**config.mk**
```make
export PLATFORM = ihp-sg13g2
export DESIGN_NAME = donkey_health
export DESIGN_NICKNAME = d
export VERILOG_FILES = /design/src/rtl/donkey_pkg.sv /design/src/rtl/grace_timer.sv /design/src/rtl/donkey_health.sv
export SDC_FILE = /design/constraint.sdc
export NUM_CORES = 1
export LEC_CHECK = 0
export BUFFER_PORTS_ARGS = -buffer_cell sg13g2_buf_1
export CORE_UTILIZATION = 45
export DETAILED_ROUTE_END_ITERATION = 6
export PLACE_DENSITY = 0.73
export SYNTH_ARGS = -nofsm -noshare
export SYNTH_HDL_FRONTEND = slang
export SYNTH_SLANG_ARGS = --single-unit
export TNS_END_PERCENT = 100
```
**constraint.sdc**
```tcl
create_clock -name clk -period 1.3 [get_ports clk]
set_input_delay 0.325 -clock clk [delete_from_list [all_inputs] [get_ports clk]]
set_output_delay 0.325 -clock clk [all_outputs]
set_load 0.02 [all_outputs]
```
**src/rtl/donkey_pkg.sv**
```systemverilog
`default_nettype none
// ============================================================================
// Module      : donkey_pkg
// Description : Types and widths shared by the Donkey life-tracking logic.
//               - health_state_t : life FSM state encoding (2 bits)
//               - LIVES_W        : width of the lives counter
//               - FRAME_CNT_W    : width of the frame counters
// Revision    : 1.0 - initial release
// ============================================================================
package donkey_pkg;

    localparam int LIVES_W     = 3;
    localparam int FRAME_CNT_W = 8;

    typedef enum logic [1:0] {
        IDLE  = 2'd0,
        ALIVE = 2'd1,
        GRACE = 2'd2,
        DEAD  = 2'd3
    } health_state_t;

endpackage
`default_nettype wire

```
**src/rtl/grace_timer.sv**
```systemverilog
`default_nettype none
// ============================================================================
// Module      : grace_timer
// Description : Frame counter used for the invulnerability window and for the
//               sprite blink half-period. Counts enabled cycles; on the
//               enabled cycle where the count equals `limit` it pulses `done`
//               and wraps to zero.
// Ports       : clk, rst    - clock, synchronous active-high reset
//               clear       - forces the count to zero (wins over en)
//               en          - count this cycle (frame tick while in GRACE)
//               limit       - terminal count (period - 1)
//               done        - high on the enabled cycle that hits limit
// Revision    : 1.0 - initial release
// ============================================================================
module grace_timer
    import donkey_pkg::*;
(
    input  logic                   clk,
    input  logic                   rst,
    input  logic                   clear,
    input  logic                   en,
    input  logic [FRAME_CNT_W-1:0] limit,
    output logic                   done
);

    logic [FRAME_CNT_W-1:0] r_count;

    // Combinational so the owner can act on the same edge the limit is reached.
    assign done = en && (r_count == limit);

    always_ff @(posedge clk) begin
        if (rst || clear) begin
            r_count <= '0;
        end else if (done) begin
            r_count <= '0;
        end else if (en) begin
            r_count <= r_count + FRAME_CNT_W'(1);
        end
    end

endmodule
`default_nettype wire

```
**src/rtl/donkey_health.sv**
```systemverilog
`default_nettype none
// ============================================================================
// Module      : donkey_health
// Description : Tracks Donkey's remaining lives downstream of the shield
//               stage. Every hit (absorbed or not) starts a frame-counted
//               invulnerability window during which the sprite blinks.
// Ports       : clk, rst      - clock, synchronous active-high reset
//               game_en       - game running; low returns to IDLE
//               frame_tick    - one-cycle pulse per video frame
//               hit[9:0]      - per-barrel collision levels
//               is_shielded   - shield flag (same-cycle value governs)
//               lives[2:0]    - remaining lives
//               invulnerable  - high while in GRACE
//               blink         - sprite blink phase, 0 outside GRACE
//               life_lost     - one-cycle pulse on each deducted life
//               game_over     - high in DEAD
// Revision    : 1.0 - initial release
// ============================================================================
module donkey_health
    import donkey_pkg::*;
#(
    parameter int MAX_LIVES    = 3,
    parameter int GRACE_FRAMES = 120,
    parameter int BLINK_FRAMES = 8
) (
    input  logic               clk,
    input  logic               rst,
    input  logic               game_en,
    input  logic               frame_tick,
    input  logic [9:0]         hit,
    input  logic               is_shielded,
    output logic [LIVES_W-1:0] lives,
    output logic               invulnerable,
    output logic               blink,
    output logic               life_lost,
    output logic               game_over
);

    localparam logic [LIVES_W-1:0]     c_MAX_LIVES   = LIVES_W'(MAX_LIVES);
    localparam logic [FRAME_CNT_W-1:0] c_GRACE_LIMIT = FRAME_CNT_W'(GRACE_FRAMES - 1);
    localparam logic [FRAME_CNT_W-1:0] c_BLINK_LIMIT = FRAME_CNT_W'(BLINK_FRAMES - 1);

    health_state_t        r_state;
    health_state_t        w_next_state;
    logic [LIVES_W-1:0]   r_lives;
    logic [LIVES_W-1:0]   w_lives_nxt;
    logic                 r_blink;
    logic                 w_blink_nxt;
    logic                 r_life_lost;
    logic                 w_life_lost_nxt;
    logic                 r_invulnerable;
    logic                 r_game_over;

    logic                 w_tmr_en;
    logic                 w_tmr_clear;
    logic                 w_grace_done;
    logic                 w_blink_done;

    // Ticks are only counted once GRACE is the current state, so a tick that
    // coincides with the entering edge is not part of the window.
    assign w_tmr_en    = frame_tick && (r_state == GRACE);
    // Hold both counters at zero outside GRACE and wipe them on any exit
    // (expiry or game_en drop), so every window starts fresh.
    assign w_tmr_clear = (r_state != GRACE) || (w_next_state != GRACE);

    grace_timer u_grace_timer (
        .clk   (clk),
        .rst   (rst),
        .clear (w_tmr_clear),
        .en    (w_tmr_en),
        .limit (c_GRACE_LIMIT),
        .done  (w_grace_done)
    );

    grace_timer u_blink_timer (
        .clk   (clk),
        .rst   (rst),
        .clear (w_tmr_clear),
        .en    (w_tmr_en),
        .limit (c_BLINK_LIMIT),
        .done  (w_blink_done)
    );

    always_ff @(posedge clk) begin
        if (rst) begin
            r_state        <= IDLE;
            r_lives        <= c_MAX_LIVES;
            r_blink        <= 1'b0;
            r_life_lost    <= 1'b0;
            r_invulnerable <= 1'b0;
            r_game_over    <= 1'b0;
        end else begin
            r_state        <= w_next_state;
            r_lives        <= w_lives_nxt;
            r_blink        <= w_blink_nxt;
            r_life_lost    <= w_life_lost_nxt;
            r_invulnerable <= (w_next_state == GRACE);
            r_game_over    <= (w_next_state == DEAD);
        end
    end

    always_comb begin
        w_next_state    = r_state;
        w_lives_nxt     = r_lives;
        w_blink_nxt     = r_blink;
        w_life_lost_nxt = 1'b0;

        if (!game_en) begin
            // Leaving the game outranks any collision in the same cycle.
            w_next_state = IDLE;
            w_lives_nxt  = c_MAX_LIVES;
            w_blink_nxt  = 1'b0;
        end else begin
            case (r_state)
                IDLE: begin
                    w_next_state = ALIVE;
                end
                ALIVE: begin
                    if (hit != '0) begin
                        if (is_shielded) begin
                            w_next_state = GRACE;
                        end else begin
                            w_life_lost_nxt = 1'b1;
                            if (r_lives <= LIVES_W'(1)) begin
                                w_lives_nxt  = '0;
                                w_next_state = DEAD;
                            end else begin
                                w_lives_nxt  = r_lives - LIVES_W'(1);
                                w_next_state = GRACE;
                            end
                        end
                    end
                end
                GRACE: begin
                    if (w_grace_done) begin
                        w_next_state = ALIVE;
                        w_blink_nxt  = 1'b0;
                    end else if (w_blink_done) begin
                        w_blink_nxt = ~r_blink;
                    end
                end
                DEAD: begin
                    w_lives_nxt = '0;
                end
                default: begin
                    w_next_state = IDLE;
                end
            endcase
        end
    end

    assign lives        = r_lives;
    assign invulnerable = r_invulnerable;
    assign blink        = r_blink;
    assign life_lost    = r_life_lost;
    assign game_over    = r_game_over;

endmodule
`default_nettype wire

```
# --- Word level (Yosys, flattened, before mapping) ---
# Cells that the tools add are included.
# W data, S select, Z words.
totals:
  ff_bits: 25
  input_bits: 15
  out_inout_bits: 7
  elab_cells: 55
op_classes:
  addsub: 3
  magnitude_cmp: 1
  eq_ne: 11
  mux: 13
  bitwise_logic: 4
  reduce_logical: 15
ops:
  columns: ["op", "count"]
  rows:
  - ["$add A8 B1 Y8 const B", 2]
  - ["$reduce_bool A10 Y1", 1]
  - ["$mux W3", 3]
  - ["$eq A2 B2 Y1 const B", 4]
  - ["$eq A8 B3 Y1 const B", 1]
  - ["$eq A8 B7 Y1 const B", 1]
  - ["$ne A2 B2 Y1 const B", 4]
  - ["$mux W2", 3]
  - ["$pmux W2 S3", 1]
  - ["$pmux W3 S2", 1]
  - ["$reduce_or A2 Y1", 3]
  - ["$mux W1", 5]
  - ["$not A1 Y1", 4]
  - ["$reduce_bool A2 Y1", 2]
  - ["$reduce_or A4 Y1", 1]
  - ["$le A3 B1 Y1 const B", 1]
  - ["$logic_and A1 B1 Y1", 3]
  - ["$reduce_and A3 Y1", 1]
  - ["$sub A3 B1 Y3 const B", 1]
  - ["$eq A2 B1 Y1 const B", 1]
  - ["$logic_not A2 Y1", 1]
  - ["$logic_or A1 B1 Y1", 2]
  - ["$reduce_and A2 Y1", 1]

# --- Logic depth before layout (Yosys ltp) ---
# Gate-level depths: netlist of the first run.
depth:
  depth_word: 10
  depth_mapped: 5
  ltp_nobuf: 4

# --- Cells and area by module ---
# A second synthesis of the first run with hierarchy kept.
unflattened:
  hier_cells: 145
  hier_area_um2: 2574.6
by_module_without_submodules:
  columns: ["module", "n_inst", "cells_each", "area_each_um2"]
  rows:
  - ["grace_timer", 2, 44, 834.6]
  - ["donkey_health", 1, 57, 905.3]

# --- Worst setup path after synthesis of the first run ---
# No wires, ideal clock.
synth_timing:
  path_type: "input-to-reg"
  from: "in frame_tick"
  to: "reg r_game_over (netlist: game_over)"
  setup_ns: 0.122
  arrival_time_ns: 1.006
  path_slack_ns: 0.172
  cell_stages: 4
  path_cell_list: "nand3b_1 or4_1 a221oi_1 nor2b_1"
synth_between:
  elab_chain_len: 6
synth_lines:
  columns: ["element", "line", "text"]
  rows:
  - ["start: declaration", "donkey_health.sv:29", "input logic frame_tick,"]
  - ["$logic_and A1 B1 Y1", "donkey_health.sv:61", "assign w_tmr_en = frame_tick && (r_state == GRACE);"]
  - ["$logic_and A1 B1 Y1", "grace_timer.sv:29", "assign done = en && (r_count == limit);"]
  - ["$mux W2", "donkey_health.sv:135", "if (w_grace_done) begin"]
  - ["$pmux W2 S3", "donkey_health.sv:114", "case (r_state)"]
  - ["$mux W2", "donkey_health.sv:108", "if (!game_en) begin"]
  - ["$eq A2 B2 Y1", "donkey_health.sv:98", "r_game_over <= (w_next_state == DEAD);"]
  - ["end signal: assignment", "donkey_health.sv:98", null]
  - ["end: declaration", "donkey_health.sv:52", "logic r_game_over;"]
# Every way passes these cells.
# A chain may end at the register's enable or synchronous reset.

# --- Final worst setup path of the first run ---
layout_timing:
  from: "reg r_state[0]"
  to: "reg u_grace_timer.r_count[6]"
layout_between:
  elab_chain_len: 10
  word_cells_on_any_way: 14
  classes_between: "4 x eq/ne; 4 x mux; 6 x reduce/logical"
layout_lines:
  columns: ["element", "line", "text"]
  rows:
  - ["start: declaration", "donkey_health.sv:43", "health_state_t r_state;"]
  - ["start signal: assignment", "donkey_health.sv:93", "r_state <= w_next_state;"]
  - ["$eq A2 B2 Y1", "donkey_health.sv:61, donkey_health.sv:114", null]
  - ["$logic_and A1 B1 Y1", "donkey_health.sv:61", null]
  - ["$logic_and A1 B1 Y1", "grace_timer.sv:29", null]
  - ["$mux W2", "donkey_health.sv:135", null]
  - ["$pmux W2 S3", "donkey_health.sv:114", null]
  - ["$mux W2", "donkey_health.sv:108", null]
  - ["$ne A2 B2 Y1", "donkey_health.sv:64", "assign w_tmr_clear = (r_state != GRACE) || (w_next_state != GRACE);"]
  - ["$logic_or A1 B1 Y1", "donkey_health.sv:64", null]
  - ["$logic_or A1 B1 Y1", "grace_timer.sv:32", "if (rst || clear) begin"]
  - ["$reduce_or A2 Y1 (no source line)", null, null]
  - ["end signal: assignment", "grace_timer.sv:37", "r_count <= r_count + FRAME_CNT_W'(1);"]
  - ["end: declaration", "grace_timer.sv:26", "logic [FRAME_CNT_W-1:0] r_count;"]
# Several ways; a longest one is shown, not always the timed one.

==> results.py, run 1 <==
metrics = {
    "run_status": {
        "status": "complete, no violations",
    },
    "global_route": {
        "grt_start_max_net_pins": 9,
        "grt_pass1_vias": 1063,
        "total_overflow_reported_by_the_global_router": 0,
        "grt_pass1_wl_um": 6210,
        "antenna_found_initial": 0,
        "grt.total_usage_pct": 5.16,
    },
    "worst_hold_path": {
        "hold_path_startpoint": "r_state[1]",
        "hold_path.class": "reg2reg",
        "hold_path_depth": 1,
        "timing.hold.worst_endpoint": "life_lost",
    },
    "setup_path": {
        "worstPathRequired_ps": 1380,
        "r2r.worst_path.cells": 6,
        "setup.reg_to_reg.worst_slack_ps": 130,
        "cp.arrival_ps": 1250,
        "kind_of_start_point_of_the_critical_path": "flip-flop",
        "worstSetupEndpointType": "flip-flop",
        "reg2reg_to": "u_grace_timer.r_count[6]",
        "rr_startpoint": "r_state[0]",
        "worstPathMaxFanout": 7,
        "timing_worst_setup_path_type": "reg2reg",
    },
    "route": {
        "drt_pre_antenna_iters": 4,
        "via_per_inst": 5.43,
        "drc": 0,
        "avgRoutedWirePerCell_um": 19.5,
        "antenna_left": 0,
        "routed-via-count": 1038,
        "routed_wirelength_um": 3730,
        "detail_route.iter0.violations": 63,
    },
    "floorplanning": {
        "floorplan.die_area_um2": 11200,
        "die_height_um": 106,
        "start_util_pct": 47.1,
        "core_region_area_um2": 4800,
        "taps": 0,
        "io_pins": 22,
        "die_width_um": 106,
        "rows": 18,
    },
    "synthesis": {
        "syn_inst": 132,
        "synthesis.area_per_instance_um2": 17.1,
        "ys_types": 25,
        "ys_seq_area_share_pct": 54.1,
        "synth-seq-cells": 25,
        "mappedNetlistArea_um2": 2260,
        "ys_warn_count": 1,
    },
    "sta": {
        "final_hold_viol_count": 0,
        "final.min_clock_period_ps": 1170,
        "slew_headroom_pct": 90.0,
        "maxClockFrequency_ghz": 0.854,
        "final_cycle_share_pct": 90.1,
        "setup-violations-final": 0,
        "final_max_slew_violation_count": 0,
        "tightest_slew_ps": 251,
        "fanout_violations": 0,
        "final_setup_slack_of_the_worst_path_ps": 129,
        "rsz0062_at_grt": "false",
        "skew_ps": 3.56,
    },
    "cells_and_area": {
        "drive_above_1_share_pct": 4.71,
        "num_antenna_cells": 0,
        "filler_instances": 269,
        "final_design_area_no_fill_um2": 2730,
        "flow.area_growth_from_synthesis_pct": 20.8,
        "finalNetCount": 205,
    },
    "placed_design": {
        "placed_cell_area_um2": 2630,
        "placement.setup.worst_slack_ps": -41.1,
        "place.gp.congestion": 0.436,
        "place_hpwl_um": 2980,
        "numPortBuffers": 21,
    },
    "clocking": {
        "tritoncts_num_sinks": 25,
        "numCtsBuffers": 5,
        "clockBufferDepth": 2,
        "cts.reportedPaths.clkPinSlew_ps": 50,
        "clockRootBuffer": "sg13g2_buf_4",
        "clock_latency_ps": 190,
        "cts_tree": "built",
        "cts_hold_buffers": 0,
        "cts_max_level": 2,
    },
    "run": {
        "drv.max_cap_violation_count": 0,
    },
    "power_and_ir_drop": {
        "cellLeakagePower_nw": 136,
        "worst_ir_drop_vdd_mv": 4.48,
        "power-per-cell-area_nw_per_um2": 513,
    },
}
Yosys cell counts (all sizes together):
| cell | n | area share (%) |
|---|---|---|
| a21oi | 2 | 0.80 |
| nor3 | 6 | 2.4 |
| nand3b | 1 | 0.56 |
| or2 | 1 | 0.40 |
| xor2 | 6 | 3.8 |
| and3 | 1 | 0.56 |
| a22oi | 1 | 0.48 |
| xnor2 | 11 | 7.1 |
| a221oi | 1 | 0.64 |
| inv | 8 | 1.9 |
| nand2b | 1 | 0.40 |
| or4 | 3 | 1.9 |
| buf | 4 | 1.3 |
| nor2 | 20 | 6.4 |
| dfrbpq | 25 | 54 |
| nor4 | 7 | 3.4 |
| a21o | 2 | 1.1 |
| and2 | 1 | 0.40 |
| nand3 | 10 | 4.0 |
| nor2b | 4 | 1.6 |
| nand4 | 5 | 2.4 |
| tiehi | 1 | 0.32 |
| nand2 | 9 | 2.9 |
| o21ai | 1 | 0.40 |
| and4 | 1 | 0.64 |
sequential cells by signal, indices dropped and copies added, names as in the netlist:
register and flops:
u_grace_timer.r_count 8, blink 1, invulnerable 1, r_state 2, u_blink_timer.r_count 8, life_lost 1, game_over 1, lives 3
critical path, stage by stage, from the launching register on:
cell             delay (ps)
sg13g2_dfrbpq_1         240
sg13g2_nand3b_1         150
sg13g2_buf_2            130
sg13g2_buf_1            150
sg13g2_nor4_1           210
sg13g2_xnor2_1          130
sg13g2_nor2_1            50
metrics by stage:
stage	hold slack (ps)	setup TNS, ps	util, %	total power [mW]	std cells
after CTS	327	0	56.6	1.42	190
after detailed placement	313	-46.5	54.8	1.10	182
final	321	0	57.0	1.40	191
after global routing	341	0	57.0	1.45	191
after global placement	297	0	54.8	1.10	182
after floorplan	297	0	-	1.08	156
layer usage:
| metal | GRT usage (%) | wire length (um) |
|---|---|---|
| Metal3 | 7.09 | 1390 |
| Metal2 | 14.5 | 2240 |
| Metal5 | 0 | 0 |
| Metal4 | 0 | 97 |
cells in the final DEF, fill, tap and decap left out:
cell,count
sg13g2_xor2_1,6
sg13g2_and4_1,1
sg13g2_or2_1,1
sg13g2_nand3b_1,1
sg13g2_nor2b_1,4
sg13g2_and3_1,1
sg13g2_dfrbpq_1,24
sg13g2_nand3_1,10
sg13g2_a221oi_1,1
sg13g2_dfrbpq_2,1
sg13g2_tiehi,25
sg13g2_nand4_1,5
sg13g2_buf_4,6
sg13g2_nand2b_1,1
sg13g2_a22oi_1,1
sg13g2_nand2_1,9
sg13g2_o21ai_1,1
sg13g2_buf_2,2
sg13g2_buf_1,28
sg13g2_nor4_1,7
sg13g2_xnor2_1,11
sg13g2_or4_1,3
sg13g2_a21o_1,2
sg13g2_and2_1,1
sg13g2_a21oi_1,2
sg13g2_nor3_1,6
sg13g2_nor2_1,20
sg13g2_inv_1,11
how the worst max path moves through the flow:
stage,start,to,slack (ps)
6_report,r_state[0],u_grace_timer.r_count[6],130
5_1_grt,r_state[0],u_grace_timer.r_count[7],6
4_1_cts,r_state[0],u_blink_timer.r_count[1],30
3_5_place_dp,frame_tick,u_blink_timer.r_count[1],-40
3_3_place_gp,frame_tick,u_grace_timer.r_count[6],40
2_1_floorplan,frame_tick,game_over,170
timing repair:
item	4_1_cts	5_1_grt
endpoints found under the setup margin	0	8
resized for setup	0	1
setup buffers	0	1
cell type report:
type	instances	area [um2]	share of cell area (%)
multi-input combinational	94	958	35.0
sequential	25	1230	44.9
timing repair buffer	31	236	8.63
clock buffer	5	72.6	2.65
clock inverter	3	16.3	0.597
inverter	8	43.5	1.59
tie	25	181	6.64
cell families (layout without fill, tap and decap cells):
family | after synthesis | count (layout) | synth area share (%)
AOI/OAI and AO/OA | 7 | 7 | 3.45
xor gates and xnor gates | 17 | 17 | 10.9
buffers and inverters | 12 | 47 | 3.21
DFF | 25 | 25 | 54.1
other | 1 | 25 | 0.321
and+or+nand+nor | 70 | 70 | 28.0
where the power goes:
group          total, mW  internal [mW]  switching [mW]
clock network      0.317          0.149           0.168
logic             0.0453         0.0176          0.0276
registers           1.04           1.04         0.00404
total               1.40           1.20           0.199
No activity file was read; power rests on OpenSTA's default activity.
==> run 2: changes to the inputs <==
BUFFER_PORTS_ARGS = not set   (was -buffer_cell sg13g2_buf_1)
DONT_BUFFER_PORTS = 1   (was not set)
PLACE_DENSITY = 0.68   (was 0.73)
==> results.py, run 2 (synthesis gave the netlist of run 1 again) <==
metrics = {
    "cells_and_area": {
        "layout_common_cells": "sg13g2_dfrbpq_1, sg13g2_tiehi, sg13g2_nor2_1, sg13g2_inv_1, sg13g2_xnor2_1",
        "finalNetCount": 183,
        "post_layout_nonfiller_instances": 169,
        "flow.area_growth_from_synthesis_pct": 13.9,
        "final_design_area_no_fill_um2": 2580,
        "num_antenna_cells": 0,
        "final_core_utilization_pct": 53.7,
        "filler_instances": 284,
        "drive_above_1_share_pct": 4.73,
    },
    "global_route": {
        "grt.total_usage_pct": 4.79,
        "grt_pass1_vias": 976,
        "antenna_found_initial": 0,
        "grt_start_max_net_pins": 9,
        "total_overflow_reported_by_the_global_router": 0,
        "grt_pass1_wl_um": 5820,
    },
    "clocking": {
        "clock_latency_ps": 190,
        "cts_tree": "built",
        "clockBufferDepth": 2,
        "clockRootBuffer": "sg13g2_buf_4",
        "tritoncts_num_sinks": 25,
        "cts_max_level": 2,
        "numCtsBuffers": 5,
        "cts.reportedPaths.clkPinSlew_ps": 50,
    },
    "route": {
        "routed-via-count": 947,
        "drt_pre_antenna_iters": 5,
        "routed_wirelength_um": 3410,
        "via_per_inst": 5.60,
        "antenna_left": 0,
        "avgRoutedWirePerCell_um": 20.2,
        "drc": 0,
        "detail_route.iter0.violations": 34,
    },
    "floorplanning": {
        "rows": 18,
        "core_region_area_um2": 4800,
        "start_util_pct": 47.1,
        "die_width_um": 106,
        "taps": 0,
        "io_pins": 22,
        "die_height_um": 106,
        "floorplan.die_area_um2": 11200,
    },
    "sta": {
        "final_cycle_share_pct": 91.4,
        "rsz0062_at_grt": "false",
        "totalNegativeSetupSlack_ps": 0,
        "fanout_violations": 0,
        "final.hold.worst_slack_ps": 271,
        "final_hold_viol_count": 0,
        "maxClockFrequency_ghz": 0.841,
        "setup-violations-final": 0,
        "slew_headroom_pct": 84.4,
        "skew_ps": 2.15,
        "final_max_slew_violation_count": 0,
        "tightest_slew_ps": 392,
        "final_setup_slack_of_the_worst_path_ps": 112,
        "final.min_clock_period_ps": 1190,
    },
    "placed_design": {
        "placement.setup.worst_slack_ps": 42.4,
        "placed_cell_area_um2": 2470,
        "place_hpwl_um": 2710,
        "place.gp.congestion": 0.436,
        "numPortBuffers": 0,
        "numPlacedInstances": 160,
    },
    "power_and_ir_drop": {
        "power-per-cell-area_nw_per_um2": 537,
        "total_power_mw": 1.38,
        "worst_ir_drop_vdd_mv": 4.25,
        "cellLeakagePower_nw": 143,
    },
    "worst_hold_path": {
        "hold_path.class": "in2reg",
    },
    "setup_path": {
        "timing_worst_setup_path_type": "reg2reg",
        "worstPathMaxFanout": 8,
        "setup.reg_to_reg.worst_slack_ps": 110,
        "kind_of_start_point_of_the_critical_path": "flip-flop",
        "worstPathRequired_ps": 1370,
        "worstSetupEndpointType": "flip-flop",
        "cp.arrival_ps": 1260,
    },
    "run_status": {
        "status": "complete, no violations",
    },
    "run": {
        "drv.max_cap_violation_count": 0,
    },
}
==> run 2: changes by cell type in the layout (fill, tap and decap cells not counted) <==
| cell | change |
|---|---|
| sg13g2_nor4_2 | +1 |
| sg13g2_dfrbpq_2 | -1 |
| sg13g2_buf_4 | -1 |
| sg13g2_nor4_1 | -1 |
| sg13g2_buf_1 | -21 |
| sg13g2_dfrbpq_1 | +1 |
==> run 2: report_power, final <==
part	switching [mW]	internal [mW]	total, mW
clock	0.163	0.149	0.312
sequential	0.00468	1.04	1.04
combinational	0.0214	0.0102	0.0317
total	0.189	1.19	1.38
==> run 2: final timing paths <==
check,start,depth (start not counted),to
worst max-delay path,r_state[1],6,u_blink_timer.r_count[6]
worst min-delay path,game_en,2,r_state[1]
worst max register to register,r_state[1],6,u_blink_timer.r_count[6]
worst min register to register,u_grace_timer.r_count[7],2,u_grace_timer.r_count[7]
==> run 2: timing repair <==
action                     in CTS  in global routing
setup buffers                   0                  1
hold buffers                    0                  0
resized for setup               0                  1
setup endpoints to repair       0                  1
==> run 2: area by class of cell <==
type	instances	area [um2]	area share (%)
Sequential cell	25	1220	47.5
Multi-Input combinational cell	94	969	37.6
Tie cell	25	181	7.04
Clock buffer	5	72.6	2.82
Timing Repair Buffer	9	68.9	2.68
Inverter	8	43.5	1.69
Clock inverter	3	16.3	0.634
==> run 2: critical path, stage by stage, from the launching register on <==
cell,delay [ps]
sg13g2_dfrbpq_1,260
sg13g2_nand3b_1,170
sg13g2_buf_2,150
sg13g2_buf_1,120
sg13g2_nor4_1,190
sg13g2_xnor2_1,130
sg13g2_nor2_1,50
==> run 2: layer usage <==
layer | vias to the layer above | track usage (%) | share of wire [%] | wire length, um
Metal1 | 517 | - | - | -
Metal2 | 406 | 12.7 | 58 | 1980
Metal3 | 24 | 7.15 | 40 | 1350
Metal4 | 0 | 0 | 2.4 | 82
Metal5 | - | 0 | 0 | 0
==> run 3: changes to the inputs <==
CTS_BUF_LIST = sg13g2_buf_8   (was not set)
==> results.py, run 3 (synthesis gave the netlist of run 1 again) <==
metrics = {
    "global_route": {
        "grt.total_usage_pct": 4.92,
        "grt_pass1_vias": 980,
        "grt_pass1_wl_um": 5860,
        "grt_start_max_net_pins": 9,
        "antenna_found_initial": 0,
        "total_overflow_reported_by_the_global_router": 0,
    },
    "setup_path": {
        "worstPathRequired_ps": 1320,
        "timing_worst_setup_path_type": "reg2reg",
        "worst_path_largest_cell_delay_ps": 250,
        "worstPathMaxFanout": 8,
        "cp.arrival_ps": 1210,
        "slowest_stage": "sg13g2_dfrbpq_1",
        "cp_top_family": "simple AND/OR/NAND/NOR gates",
        "crit_path_buffers_inverters": 2,
        "worstSetupEndpointType": "flip-flop",
        "kind_of_start_point_of_the_critical_path": "flip-flop",
        "worstPathCellList": "nand3b_1 > buf_2 > buf_1 > nor4_1 > xnor2_1 > nor2_1",
    },
    "worst_hold_path": {
        "hold_path.class": "reg2reg",
    },
    "power_and_ir_drop": {
        "power_switching_mw": 0.216,
        "cellInternalPower_mw": 1.34,
        "cellLeakagePower_nw": 142,
        "power.share.sequential_pct": 67.1,
        "clkPwrFrac_pct": 30.9,
        "worst_ir_drop_vdd_mv": 5.37,
        "power-per-cell-area_nw_per_um2": 594,
        "switching_share_pct": 13.9,
        "p_comb_share_pct": 2.0,
    },
    "sta": {
        "totalNegativeSetupSlack_ps": 0,
        "final.hold.worst_slack_ps": 320,
        "tightest_slew_ps": 382,
        "final_hold_viol_count": 0,
        "skew_ps": 2.83,
        "fanout_violations": 0,
        "slew_headroom_pct": 84.8,
        "setup-violations-final": 0,
        "final.min_clock_period_ps": 1190,
        "maxClockFrequency_ghz": 0.839,
        "final_max_slew_violation_count": 0,
        "final_cycle_share_pct": 91.7,
        "rsz0062_at_grt": "false",
    },
    "clocking": {
        "cts.reportedPaths.clkPinSlew_ps": 30,
        "cts_max_level": 2,
        "clock_latency_ps": 140,
        "cts_tree": "built",
        "clockRootBuffer": "sg13g2_buf_8",
        "numCtsBuffers": 5,
        "tritoncts_num_sinks": 25,
        "clockBufferDepth": 2,
    },
    "cells_and_area": {
        "combined_flip_flop_and_latch_cell_area_um2": 1220,
        "filler_instances": 281,
        "drive_above_1_share_pct": 4.73,
        "finalNetCount": 183,
        "num_antenna_cells": 0,
        "multi_input_area_um2": 969,
        "layout_common_cells": "sg13g2_dfrbpq_1, sg13g2_tiehi, sg13g2_nor2_1, sg13g2_inv_1, sg13g2_xnor2_1",
        "flow.area_growth_from_synthesis_pct": 15.9,
    },
    "placed_design": {
        "place_hpwl_um": 2710,
        "place.gp.congestion": 0.436,
        "numPortBuffers": 0,
    },
    "floorplanning": {
        "die_height_um": 106,
        "rows": 18,
        "io_pins": 22,
        "start_util_pct": 47.1,
        "core_region_area_um2": 4800,
        "floorplan.die_area_um2": 11200,
        "die_width_um": 106,
        "taps": 0,
    },
    "route": {
        "drt_pre_antenna_iters": 4,
        "avgRoutedWirePerCell_um": 20.2,
        "metal2Wirelength_um": 1990,
        "detail_route.iter0.violations": 37,
        "routed-via-count": 945,
        "drc": 0,
        "routed_wirelength_um": 3410,
        "metal3WireLength_um": 1350,
        "wl_metal4_um": 71,
        "via_per_inst": 5.59,
        "antenna_left": 0,
    },
    "run_status": {
        "status": "complete, no violations",
    },
    "run": {
        "drv.max_cap_violation_count": 0,
    },
}
[run 3: path summary, 6_finish.rpt]
| path | start | to | slack [ps] | cells after the start |
|---|---|---|---|---|
| setup / recovery | r_state[1] | u_blink_timer.r_count[6] | 110 | 6 |
| hold / removal | u_grace_timer.r_count[7] | u_grace_timer.r_count[7] | 320 | 2 |
| setup reg to reg | r_state[1] | u_blink_timer.r_count[6] | 110 | 6 |
| hold reg to reg | u_grace_timer.r_count[7] | u_grace_timer.r_count[7] | 320 | 2 |
[run 3: power by group through the flow]
stage / sequential [mW] / combinational (mW) / clock (mW)
after floorplan: 1.05 / 0.0233 / 0
after global placement: 1.05 / 0.0292 / 0
after detailed placement: 1.05 / 0.0300 / 0
after CTS: 1.04 / 0.0302 / 0.497
after global routing: 1.04 / 0.0370 / 0.536
final: 1.04 / 0.0319 / 0.481
[run 3: per-layer routing]
layer / up-vias / share of wire [%] / GRT usage, %
Metal5: - / 0 / 0
Metal4: 0 / 2.1 / 0.0438
Metal3: 14 / 40 / 7.25
Metal2: 415 / 58 / 13.1
Metal1: 516 / - / -
[run 3: what timing repair did]
action,4_1_cts,5_1_grt
setup buffers,0,1
setup endpoints to repair,0,1
hold buffers,0,0
gates resized for setup,0,1
[run 3: through the flow]
stage | cell area, um2 | worst slack, ps | util, % | power [mW] | instances
after floorplan | 2440 | 172 | - | 1.08 | 156
after global placement | 2470 | 124 | 51.4 | 1.08 | 160
after detailed placement | 2470 | 42.4 | 51.4 | 1.08 | 160
after CTS | 2600 | 77.3 | 54.2 | 1.57 | 168
after global routing | 2620 | 10.6 | 54.6 | 1.62 | 169
final | 2620 | 108 | 54.6 | 1.56 | 169
[run 3: final cells by class]
| class | instances | share of cell area [%] |
|---|---|---|
| clock inverters | 3 | 0.623 |
| flip-flops and latches | 25 | 46.7 |
| repair buffers | 9 | 2.63 |
| multi-input cells | 94 | 37.0 |
| clock buffers | 5 | 4.50 |
| tie cells | 25 | 6.92 |
| inverters | 8 | 1.66 |
[run 3: tightest hold or removal path: stages (launching register included)]
cell and delay [ps]:
sg13g2_dfrbpq_1 180, sg13g2_xnor2_1 80, sg13g2_nor2_1 30
